**src/rtl/local_bus_pkg.sv**
```systemverilog
// Shared types and constants for the k30p local bus controller.
package local_bus_pkg;

    typedef enum logic [2:0] {
        IDLE,
        WAIT,
        ACK,
        BERR,
        EXTERN
    } state_t;

    typedef enum logic [1:0] {
        TARGET_RAM,
        TARGET_ROM,
        TARGET_SERIAL
    } target_t;

    localparam logic ACTIVE   = 1'b0;
    localparam logic INACTIVE = 1'b1;

    localparam logic [1:0] DSACK_32   = 2'b00;
    localparam logic [1:0] DSACK_16   = 2'b01;
    localparam logic [1:0] DSACK_8    = 2'b10;
    localparam logic [1:0] DSACK_NONE = 2'b11;

    // Port-size encoding the CPU expects for each local target.
    function automatic logic [1:0] dsack_code(input target_t target);
        logic [1:0] code;
        case (target)
            TARGET_RAM:    code = DSACK_32;
            TARGET_ROM:    code = DSACK_16;
            TARGET_SERIAL: code = DSACK_8;
            default:       code = DSACK_NONE;
        endcase
        return code;
    endfunction

endpackage

```
**src/rtl/local_bus_controller_watchdog.sv**
```systemverilog
// bus_watchdog: 8-bit cycle counter that flags an external bus cycle which
// has run for TIMEOUT cycles without any response from the VME bridge.
module bus_watchdog
    import local_bus_pkg::*;
#(
    parameter int TIMEOUT = 200
) (
    input  logic clock,
    input  logic n_reset,
    input  logic count_en,
    input  logic clear,
    input  logic freeze,
    output logic expired
);

    logic [7:0] count;

    // Count while enabled and not frozen, saturating at the limit so the
    // expiry indication cannot wrap away.
    always_ff @(posedge clock or negedge n_reset) begin
        if (!n_reset) begin
            count <= '0;
        end else if (clear) begin
            count <= '0;
        end else if (count_en && !freeze && (count != 8'(TIMEOUT))) begin
            count <= count + 8'd1;
        end
    end

    assign expired = (count == 8'(TIMEOUT));

endmodule

```
**src/rtl/local_bus_controller.sv**
```systemverilog
// local_bus_controller: sequences 68030 bus cycles for the local RAM, ROM
// and serial peripherals, returning DSACK with per-target wait states and
// port size, and BERR for unmapped addresses. Defining LOCAL_BUS_TIMEOUT_EN
// adds a watchdog that bus-errors external cycles that never terminate.
module local_bus_controller
    import local_bus_pkg::*;
#(
    parameter int RAM_WAIT    = 1,
    parameter int ROM_WAIT    = 3,
    parameter int SERIAL_WAIT = 4,
    parameter int TIMEOUT     = 200
) (
    input  logic       clock,
    input  logic       n_reset,
    input  logic       cpu_as,
    input  logic       cpu_ds,
    input  logic       request_ram,
    input  logic       request_rom,
    input  logic       request_serial,
    input  logic       request_unmapped,
    input  logic [1:0] ext_dsack,
    input  logic       ext_berr,
    output logic [1:0] cpu_dsack,
    output logic       cpu_berr,
    output logic       timeout_flag,
    input  logic       timeout_clear
);

    state_t     state, state_next;
    target_t    target, target_next;
    logic [3:0] wait_count, wait_count_next;
    logic [1:0] dsack_next;
    logic       berr_next;
    logic       wd_clear;
    logic       wd_expired;
    logic       timeout_hit;
    logic       ext_active;

    assign ext_active = (ext_dsack != DSACK_NONE) || (ext_berr == ACTIVE);

    // Bus cycle state, latched target, wait counter and the registered
    // CPU-facing strobes.
    always_ff @(posedge clock or negedge n_reset) begin
        if (!n_reset) begin
            state      <= IDLE;
            target     <= TARGET_RAM;
            wait_count <= '0;
            cpu_dsack  <= DSACK_NONE;
            cpu_berr   <= INACTIVE;
        end else begin
            state      <= state_next;
            target     <= target_next;
            wait_count <= wait_count_next;
            cpu_dsack  <= dsack_next;
            cpu_berr   <= berr_next;
        end
    end

    // Next-state and next-output decisions; DSACK only leaves NONE on the
    // way into ACK and BERR only asserts while in BERR, so they never overlap.
    always_comb begin
        state_next      = state;
        target_next     = target;
        wait_count_next = wait_count;
        dsack_next      = cpu_dsack;
        berr_next       = cpu_berr;
        wd_clear        = 1'b0;
        timeout_hit     = 1'b0;

        case (state)
            IDLE: begin
                dsack_next = DSACK_NONE;
                berr_next  = INACTIVE;
                if (cpu_as == ACTIVE) begin
                    if (request_ram == ACTIVE) begin
                        target_next     = TARGET_RAM;
                        wait_count_next = 4'(RAM_WAIT);
                        state_next      = WAIT;
                    end else if (request_rom == ACTIVE) begin
                        target_next     = TARGET_ROM;
                        wait_count_next = 4'(ROM_WAIT);
                        state_next      = WAIT;
                    end else if (request_serial == ACTIVE) begin
                        target_next     = TARGET_SERIAL;
                        wait_count_next = 4'(SERIAL_WAIT);
                        state_next      = WAIT;
                    end else if (request_unmapped == ACTIVE) begin
                        state_next = BERR;
                    end else begin
                        wd_clear   = 1'b1;
                        state_next = EXTERN;
                    end
                end
            end
            WAIT: begin
                if (cpu_as == INACTIVE) begin
                    state_next = IDLE;
                end else if (wait_count != 4'd0) begin
                    wait_count_next = wait_count - 4'd1;
                end else if (cpu_ds == ACTIVE) begin
                    dsack_next = dsack_code(target);
                    state_next = ACK;
                end
            end
            ACK: begin
                if (cpu_as == INACTIVE) begin
                    dsack_next = DSACK_NONE;
                    state_next = IDLE;
                end
            end
            BERR: begin
                if (cpu_as == INACTIVE) begin
                    berr_next  = INACTIVE;
                    state_next = IDLE;
                end else begin
                    berr_next = ACTIVE;
                end
            end
            EXTERN: begin
                if (cpu_as == INACTIVE) begin
                    state_next = IDLE;
                end else if (wd_expired && !ext_active) begin
                    timeout_hit = 1'b1;
                    state_next  = BERR;
                end
            end
            default: begin
                state_next = IDLE;
            end
        endcase
    end

`ifdef LOCAL_BUS_TIMEOUT_EN
    bus_watchdog #(
        .TIMEOUT (TIMEOUT)
    ) u_watchdog (
        .clock    (clock),
        .n_reset  (n_reset),
        .count_en (state == EXTERN),
        .clear    (wd_clear),
        .freeze   (ext_active),
        .expired  (wd_expired)
    );

    // Sticky timeout indication; a new timeout beats a simultaneous clear.
    always_ff @(posedge clock or negedge n_reset) begin
        if (!n_reset) begin
            timeout_flag <= 1'b0;
        end else if (timeout_hit) begin
            timeout_flag <= 1'b1;
        end else if (timeout_clear) begin
            timeout_flag <= 1'b0;
        end
    end
`else
    logic unused_watchdog;

    assign wd_expired      = 1'b0;
    assign timeout_flag    = 1'b0;
    assign unused_watchdog = &{1'b0, wd_clear, timeout_hit, timeout_clear, 8'(TIMEOUT)};
`endif

endmodule

```
**config.mk**
```make
export PLATFORM = ihp-sg13g2
export DESIGN_NAME = local_bus_controller
export DESIGN_NICKNAME = d
export VERILOG_FILES = /design/src/rtl/local_bus_pkg.sv /design/src/rtl/local_bus_controller_watchdog.sv /design/src/rtl/local_bus_controller.sv
export SDC_FILE = /design/constraint.sdc
export NUM_CORES = 1
export LEC_CHECK = 0
export ABC_AREA = 1
export ABC_CLOCK_PERIOD_IN_PS = 1200
export BUFFER_PORTS_ARGS = -buffer_cell sg13g2_buf_2
export CORE_AREA = 20 20 83 86
export CTS_BUF_LIST = sg13g2_buf_8
export DETAILED_ROUTE_END_ITERATION = 16
export DIE_AREA = 0 0 103 106
export SETUP_SLACK_MARGIN = 0.3
export SLEW_MARGIN = 5
export SYNTH_ARGS = -nofsm -noshare
export SYNTH_HDL_FRONTEND = slang
export SYNTH_SLANG_ARGS = --single-unit
```
**constraint.sdc**
```tcl
create_clock -name clock -period 1.2 [get_ports clock]
set_input_delay 0.18 -clock clock [delete_from_list [all_inputs] [get_ports clock]]
set_output_delay 0.18 -clock clock [all_outputs]
set_load 0.005 [all_outputs]
```
==> results.cfg, run 1 <==
[yosys]
synth_xor_area_share_pct = 1.12
ys_warn_count = 1
synth_cells = 98
synth-compound-area-share_pct = 13.1
synthSimpleGateAreaFrac_pct = 33.5
synth_cell_types = 17
synth_seq_cells = 12
syn_area_per_cell_sq_um = 13.3
synth_flop_cell = dfrbpq_1
synth_commonest_cells = nand2_1 (21), dfrbpq_1 (12), inv_1 (12), o21ai_1 (10)
yosysMostFrequentCell = nand2_1
ys_top_cells_by_area = dfrbpq_1 (45%), nand2_1 (12%), o21ai_1 (7.0%)
yosysSeqAreaShare_pct = 45.3
syn_nets = 110
synth_top_area_share_pct = 45.3
yosys.area.top_type = dfrbpq_1
synth_comb_area_leader = simple AND/OR/NAND/NOR gates
mappedNetlistArea_sq_um = 1300
muxShareOfSynthArea_pct = 0

[clock_network]
numCtsBuffers = 3
clkTransAtPathRegs_ps = 30
cts.path.max_buffers = 2
cts_tree = done
insertion_delay_ps = 130
cts_hold_buf = 0
htreeDepth = 1
cts.sinks = 12
cts_root_buf = buf_8

[detailed_routing]
first_pass_iters = 4
viasPerCell = 5.66
drcViolationCount = 0
vias = 713
wl_per_cell_um = 18.8
drt_iter0_markers = 44
routed_wl_mm = 2.37
ant_nets = 0

[die]
start_util_pct = 34.4
nWellTaps = 0
io_pins = 16
die_h_um = 106
die_x_um = 103
dieArea_sq_um = 10900
std_cell_rows = 16
core_sq_um = 3770

[pwr]
total_power_w = 0.00184
power_density_nw_per_um2 = 1150
power_leakage_nw = 145
irDropWorstVdd_mv = 4.96

[sta]
finalCritPeriodShare_pct = 76.4
finalMaxSlewViolations = 0
fmax_mhz = 1090
setup_violations = 0
hold_viol = 0
drv_fanout = 0
final.setup.worst_slack_ps = 283
post-route-min-period_ps = 917
setup_tns_ps = 0
tightestPinTransition_ps = 236
final.setup_skew_ps = 0.329
slew_headroom_pct = 90.6
rsz0062_at_grt = yes

[critical_path]
timing.critical_path.max_delay_family = simple AND/OR/NAND/NOR gates
slowest_stage = dfrbpq_2
crit_start = state[2]
endpoint_kind = register
worstPathArrival_ps = 910
cp_data_required_time_ps = 1200
cp_max_fo = 8
reg2regPathDepth = 7
worstSetupPathType = reg2reg
worst-r2r-setup-slack_ps = 280
cp_num_cells = 7
critPathCapture = wait_count[2]
cp-start-kind = register
cpPeakStageDelay_ps = 190
crit_path_frequent_cell = nand2_2
crit_buf_inv = 1
reg2reg_from = state[2]
rr_endpoint = wait_count[2]
crit_chain = nor2_2 > nand2_2 > inv_4 > nand2_2 > nand2_2 > nand2_2 > o21ai_1

[grt]
grt_start_max_net_pins = 9
antenna_found_initial = 0
grt_pass1_wl_mm = 4.00
grtUsageTotal_pct = 3.34
grt_overflow = 0
grt_pass1_vias = 670

[placement]
gp_congestion = 0.482
dp_hpwl_mm = 1.63
portBuffers = 10
dpl_worst_slack_ps = 219

[outcome]
outcome = finished clean

[cells_and_area]
n_antenna_cell = 0
fillCellCount = 234
ff_latch_area_sq_um = 593
layout-drive-gt1-share_pct = 27.0
area_growth_syn_to_layout_pct = 23.3
finalNetCount = 140
multi_input_area_sq_um = 646

[hold_path]
min_path_type = in2reg

[job]
cap_violations = 0
[per-layer routing]
| metal | track usage, % | vias up | wire length (um) |
|---|---|---|---|
| Metal1 | - | 378 | - |
| Metal2 | 9.84 | 311 | 1320 |
| Metal3 | 4.38 | 24 | 955 |
| Metal4 | 0 | 0 | 91 |
| Metal5 | 0 | - | 0 |
[registers in the layout (all words and copies together) (netlist names)]
register,cells
target,2
cpu_berr,1
wait_count,4
cpu_dsack,2
state,3
[metrics by stage]
step	hold slack, ps	cell area, sq um	utilization, %	instances
CTS	248	1530	40.6	119
global placement	280	1390	36.8	108
global route	253	1600	42.5	126
detailed placement	288	1390	36.8	108
floorplan	262	1300	-	98
finish	250	1600	42.5	126
[area by class of cell]
| class | instances | share of cell area [%] |
|---|---|---|
| clock buffers | 3 | 4.42 |
| inverters | 13 | 4.76 |
| multi-input cells | 71 | 40.3 |
| flip-flops and latches | 12 | 37.0 |
| tie cells | 1 | 0.453 |
| repair buffers | 26 | 13.0 |
[placed cells by master (no fill, tap or decap)]
cell type	instances
nand2_2	6
nor2b_2	2
xnor2_1	1
nor2_1	4
nand3_1	9
inv_1	12
nor2_2	8
nand2_1	20
buf_2	11
o21ai_1	10
nand2b_1	3
buf_1	15
inv_4	1
a21oi_1	6
a21o_1	2
dfrbpq_1	9
tielo	1
buf_8	3
dfrbpq_2	3
[cells by family after synthesis]
| group | after synthesis |
|---|---|
| flip-flops | 12 |
| other | 1 |
| AND/OR/NAND/NOR | 52 |
| AO/OA/AOI/OAI | 18 |
| buffers and inverters | 14 |
| XOR/XNOR | 1 |
[power breakdown]
part	switching (W)	internal, W
registers	0.0000682	0.000781
clock network	0.0000969	0.000184
logic	0.000417	0.000291
[worst register-to-register path: cells and delay by family (launching register included)]
kind / cells / stage delay, ps
AOI/OAI and AO/OA: 1 / 120
and+or+nand+nor: 5 / 420
buffers and inverters: 1 / 50
DFF: 1 / 190
[worst min-delay path by stage]
stage | startpoint | depth (start not counted) | end | slack, ps
detailed placement | cpu_dsack[0] | 2 | cpu_dsack[0] | 290
global route | n_reset | 1 | cpu_dsack[0] | 250
finish | request_ram | 3 | target[1] | 250
CTS | request_ram | 3 | target[1] | 250
floorplan | cpu_as | 1 | cpu_berr | 260
global placement | cpu_dsack[0] | 2 | cpu_dsack[0] | 280
[repair_timing]
action,4_1_cts,5_1_grt
setup buffers,8,7
endpoints found under the hold margin,0,0
resized for setup,5,6
pin swaps,8,6
setup endpoints to repair,9,10
(Power assumes the default switching activity.)
==> run 2, diff against run 1 <==
--- a/config.mk
+++ b/config.mk
@@ -6,7 +6,7 @@
 export NUM_CORES = 1
 export LEC_CHECK = 0
 export ABC_AREA = 1
-export ABC_CLOCK_PERIOD_IN_PS = 1200
+export ABC_CLOCK_PERIOD_IN_PS = 900
 export BUFFER_PORTS_ARGS = -buffer_cell sg13g2_buf_2
 export CORE_AREA = 20 20 83 86
 export CTS_BUF_LIST = sg13g2_buf_8
==> constraint.sdc (replaced) <==
create_clock -name clock -period 0.9 [get_ports clock]
set_input_delay 0.135 -clock clock [delete_from_list [all_inputs] [get_ports clock]]
set_output_delay 0.135 -clock clock [all_outputs]
set_load 0.005 [all_outputs]
==> run 2 against run 1 <==
Compared with the run above: the run now ends with negative setup slack unresolved; maximum frequency decreased by 1.9%; largest cell class unchanged; hold slack worse by 40 ps; setup slack got worse by 320 ps; register-to-register slack got worse by 320 ps; clock skew increased by 1.5 ps; critical path depth rose by 1; clock power grew 38%.
==> results.cfg, run 2 (same netlist as run 1, synthesis figures left out) <==
[detailed_routing]
wl_metal3_mm = 1.07
routed_wl_mm = 2.80
viasPerCell = 5.45
wl_metal2_mm = 1.64
wl_per_cell_um = 19.6
vias = 780
first_pass_iters = 4
drcViolationCount = 0
dr_wl_metal4_um = 89
drt_iter0_markers = 22
ant_nets = 0

[sta]
tightestPinTransition_ps = 129
fin_hold_ws_ps = 210
hold_viol = 0
rsz0062_at_grt = yes
setup_violations = 8
slew_headroom_pct = 94.9
drv_fanout = 0
fmax_mhz = 1070
finalMaxSlewViolations = 0
final.setup_skew_ps = 1.88
finalCritPeriodShare_pct = 104
final.setup.worst_slack_ps = -34.3
post-route-min-period_ps = 934

[outcome]
violations = negative setup slack
outcome = finished with violations

[clock_network]
cts.path.max_buffers = 2
clkTransAtPathRegs_ps = 30
cts.sinks = 12
cts_tree = done
insertion_delay_ps = 130
htreeDepth = 1
cts_root_buf = buf_8
numCtsBuffers = 3

[cells_and_area]
n_antenna_cell = 0
reg.largest.list = wait_count: 4 flops, state: 3 flops
final_common_cell = buf_1
regMostFlops = wait_count
finalNetCount = 156
layout-drive-gt1-share_pct = 32.2
fin_util_pct = 46.6
largest_reg_flops = 4
fillCellCount = 235
area_growth_syn_to_layout_pct = 35.3
ff_latch_area_sq_um = 595
layout_common_cells = buf_1 (25), nand2_1 (19), buf_2 (16), inv_1 (11), o21ai_1 (10)
multi_input_area_sq_um = 659

[critical_path]
cp_max_fo = 4
worstPathArrival_ps = 930
endpoint_kind = register
cp_data_required_time_ps = 900
worstSetupPathType = reg2reg
cp-start-kind = register

[grt]
grtUsageTotal_pct = 3.67
grt_pass1_vias = 756
grt_start_max_net_pins = 9
grt_overflow = 0
antenna_found_initial = 0
grt_pass1_wl_mm = 4.44

[die]
nWellTaps = 0
io_pins = 16
dieArea_sq_um = 10900
die_h_um = 106
std_cell_rows = 16
start_util_pct = 34.4
die_x_um = 103
core_sq_um = 3770

[pwr]
power_leakage_nw = 135
irDropWorstVdd_mv = 11.0
power_density_nw_per_um2 = 1540
total_power_w = 0.00271

[placement]
dpl_worst_slack_ps = -22.3
dp_hpwl_mm = 1.84
portBuffers = 10
gp_congestion = 0.485

[hold_path]
min_path_type = in2async

[job]
cap_violations = 0
==> run 2: report_power, final <==
part / internal, W / switching (W)
sequential: 0.00105 / 0.000100
combinational: 0.000540 / 0.000639
clock: 0.000249 / 0.000140
total: 0.00184 / 0.000879
==> run 2: metrics by stage <==
stage	setup TNS, ps	std cells	cell area [sq um]
floorplan	0	98	1320
global placement	0	118	1480
detailed placement	-34.4	118	1480
CTS	0	131	1650
global route	-861	143	1760
finish	-109	143	1760
==> run 2: path summary, 6_finish.rpt <==
path	slack [ps]	cells past startpoint	end	startpoint
setup reg to reg	-30	8	state[0]	state[2]
min in group clock	230	3	target[1]	request_ram
hold / removal	210	1	wait_count[3]	n_reset
hold reg to reg	290	2	cpu_dsack[1]	cpu_dsack[1]
max in group asynchronous	480	2	state[1]	n_reset
setup / recovery	-30	8	state[0]	state[2]
==> run 2: layer usage <==
metal / track usage [%] / share of wire [%] / vias to the layer above
Metal4: 0 / 3.2 / 0
Metal2: 10.9 / 59 / 358
Metal1: - / - / 408
Metal5: 0 / 0 / -
Metal3: 4.71 / 38 / 14
==> run 2: critical path, stage by stage (launching register included) <==
cell      delay (ps)
dfrbpq_2         200
nor2_2            90
nand2_2          100
inv_4             50
nand2_2           70
buf_1            100
nand2_1           50
nand3_1           90
o21ai_1           60
==> run 2: layout make-up <==
type                       instances  share of cell area, %
clock buffer                       3                   4.02
clock inverter                     1                  0.310
inverter                          13                   4.54
multi-input combinational         71                   37.5
sequential                        12                   33.8
tie                                1                  0.413
timing repair buffer              42                   19.4
==> run 2: timing repair <==
item | in CTS | in global routing
pin swaps | 8 | 5
gates cloned | 0 | 0
endpoints found under the setup margin | 12 | 12
setup buffers | 9 | 12
resized for setup | 7 | 5
hold buffers | 0 | 0
==> run 3, diff against run 2 <==
--- a/config.mk
+++ b/config.mk
@@ -12,6 +12,7 @@
 export CTS_BUF_LIST = sg13g2_buf_8
 export DETAILED_ROUTE_END_ITERATION = 16
 export DIE_AREA = 0 0 103 106
+export MAX_ROUTING_LAYER = Metal4
 export SETUP_SLACK_MARGIN = 0.3
 export SLEW_MARGIN = 5
 export SYNTH_ARGS = -nofsm -noshare
==> run 3 against run 2 <==
Compared with the run above: critical endpoint unchanged; clock skew about the same; utilization unchanged; die area unchanged; the flow still finishes with violations (negative setup slack); count of clock-buffer cells in the layout unchanged; combinational power about the same; maximum frequency down 0.23%; critical path type unchanged; largest cell class unchanged.
==> results.cfg, run 3 (same netlist as run 1, synthesis figures left out) <==
[clock_network]
cts.path.max_buffers = 2
htreeDepth = 1
clkTransAtPathRegs_ps = 30
numCtsBuffers = 3
cts_tree = done
cts_root_buf = buf_8
insertion_delay_ps = 130
cts_hold_buf = 0
cts.sinks = 12

[pwr]
pwr-share-clk_pct = 14.3
pwr-share-comb_pct = 43.5
seqPwrFrac_pct = 42.2
irDropWorstVdd_mv = 11.0
p_switching_w = 0.000879
p_int_w = 0.00184
power_density_nw_per_um2 = 1540
switching_share_pct = 32.4
power_leakage_nw = 135

[detailed_routing]
ant_nets = 0
wl_metal3_mm = 1.06
drcViolationCount = 0
wl_per_cell_um = 19.5
first_pass_iters = 4
routed_wl_mm = 2.79
viasPerCell = 5.36
wl_metal2_mm = 1.64
dr_wl_metal4_um = 91
drt_iter0_markers = 42
vias = 766

[critical_path]
slowest_stage = dfrbpq_2
timing.critical_path.max_delay_family = simple AND/OR/NAND/NOR gates
cp_max_fo = 4
cp_data_required_time_ps = 900
crit_buf_inv = 2
crit_chain = nor2_2 > nand2_2 > inv_4 > nand2_2 > buf_1 > nand2_1 > nand3_1 > o21ai_1
worstPathArrival_ps = 930
crit_path_frequent_cell = nand2_2
worstSetupPathType = reg2reg
endpoint_kind = register
cpPeakStageDelay_ps = 200
cp-start-kind = register

[sta]
fin_hold_ws_ps = 210
finalCritPeriodShare_pct = 104
fmax_mhz = 1070
setup_violations = 8
slew_headroom_pct = 94.8
tightestPinTransition_ps = 131
rsz0062_at_grt = yes
final.setup_skew_ps = 1.73
hold_viol = 0
final.setup.worst_slack_ps = -36.5
post-route-min-period_ps = 937
drv_fanout = 0
setup_tns_ps = -133
finalMaxSlewViolations = 0

[placement]
portBuffers = 10
gp_congestion = 0.597
placed_area_sq_um = 1480
dp_hpwl_mm = 1.84
placed_cells_incl_taps = 118

[job]
cap_violations = 0

[outcome]
outcome = finished with violations
violations = negative setup slack

[grt]
grt_overflow = 0
grt_start_max_net_pins = 9
grtUsageTotal_pct = 5.16
antenna_found_initial = 0
grt_pass1_wl_mm = 4.42
grt_pass1_vias = 767

[die]
dieArea_sq_um = 10900
std_cell_rows = 16
die_x_um = 103
die_h_um = 106
nWellTaps = 0
io_pins = 16
core_sq_um = 3770
start_util_pct = 34.4

[cells_and_area]
regMostFlops = wait_count
area_growth_syn_to_layout_pct = 35.3
finalNetCount = 156
stdcell_area_sq_um = 1760
n_antenna_cell = 0
reg.largest.list = wait_count: 4 flops, state: 3 flops
finalNonFillerCells = 143
layout-drive-gt1-share_pct = 32.2
layout_common_cells = buf_1 (25), nand2_1 (19), buf_2 (16), inv_1 (11), o21ai_1 (10)
final_common_cell = buf_1
largest_reg_flops = 4
fin_util_pct = 46.6

[hold_path]
min_path_type = in2async
run 3: cell counts in the layout (fill, tap and decap cells not counted):
Identical to the previous run, type by type.
run 3: layout make-up:
| type | count | area [sq um] |
|---|---|---|
| clock inverters | 1 | 5.44 |
| tie cells | 1 | 7.26 |
| clock buffers | 3 | 70.8 |
| inverters | 13 | 79.8 |
| repair buffers | 42 | 341 |
| flip-flops and latches | 12 | 595 |
| fillers | 235 | 2020 |
| multi-input cells | 71 | 659 |
run 3: power groups by stage:
| stage | sequential [W] | combinational [W] | clock, W |
|---|---|---|---|
| 2_1_floorplan | 0.00113 | 0.000602 | 0 |
| 3_3_place_gp | 0.00114 | 0.000825 | 0 |
| 3_5_place_dp | 0.00115 | 0.000859 | 0 |
| 4_1_cts | 0.00114 | 0.000971 | 0.000397 |
| 5_1_grt | 0.00116 | 0.00131 | 0.000417 |
| 6_report | 0.00115 | 0.00118 | 0.000387 |
run 3: worst paths after layout:
kind                            slack [ps]  cells past startpoint            end         start
worst min-delay path                   210                      1  wait_count[3]       n_reset
worst min register to register         290                      2   cpu_dsack[1]  cpu_dsack[1]
worst max register to register         -40                      8       state[0]      state[2]
min in group clock                     230                      3      target[1]   request_ram
worst max-delay path                   -40                      8       state[0]      state[2]
max in group asynchronous              480                      2       state[1]       n_reset
run 3: metrics by stage:
stage,worst slack [ps],total power [W]
global route,-112,0.00289
finish,-36.5,0.00271
CTS,15.3,0.00251
floorplan,84.6,0.00173
global placement,16.1,0.00197
detailed placement,-22.3,0.00201
run 3: routing by layer:
layer	track usage [%]	share of wire, %	vias up
Metal3	4.71	38	10
Metal1	-	-	408
Metal5	-	0	-
Metal4	0	3.3	0
Metal2	10.9	59	348
run 3: what timing repair did:
| action | in CTS | in global routing |
|---|---|---|
| gates resized for setup | 7 | 5 |
| setup buffers | 9 | 12 |
| pin swaps | 8 | 5 |
| hold endpoints to repair | 0 | 0 |
| endpoints found under the setup margin | 12 | 12 |
run 3: worst reg2reg max path, stage by stage (launching register included):
cell and delay [ps]:
dfrbpq_2 200, nor2_2 90, nand2_2 100, inv_4 50
nand2_2 70, buf_1 100, nand2_1 50, nand3_1 90
o21ai_1 60
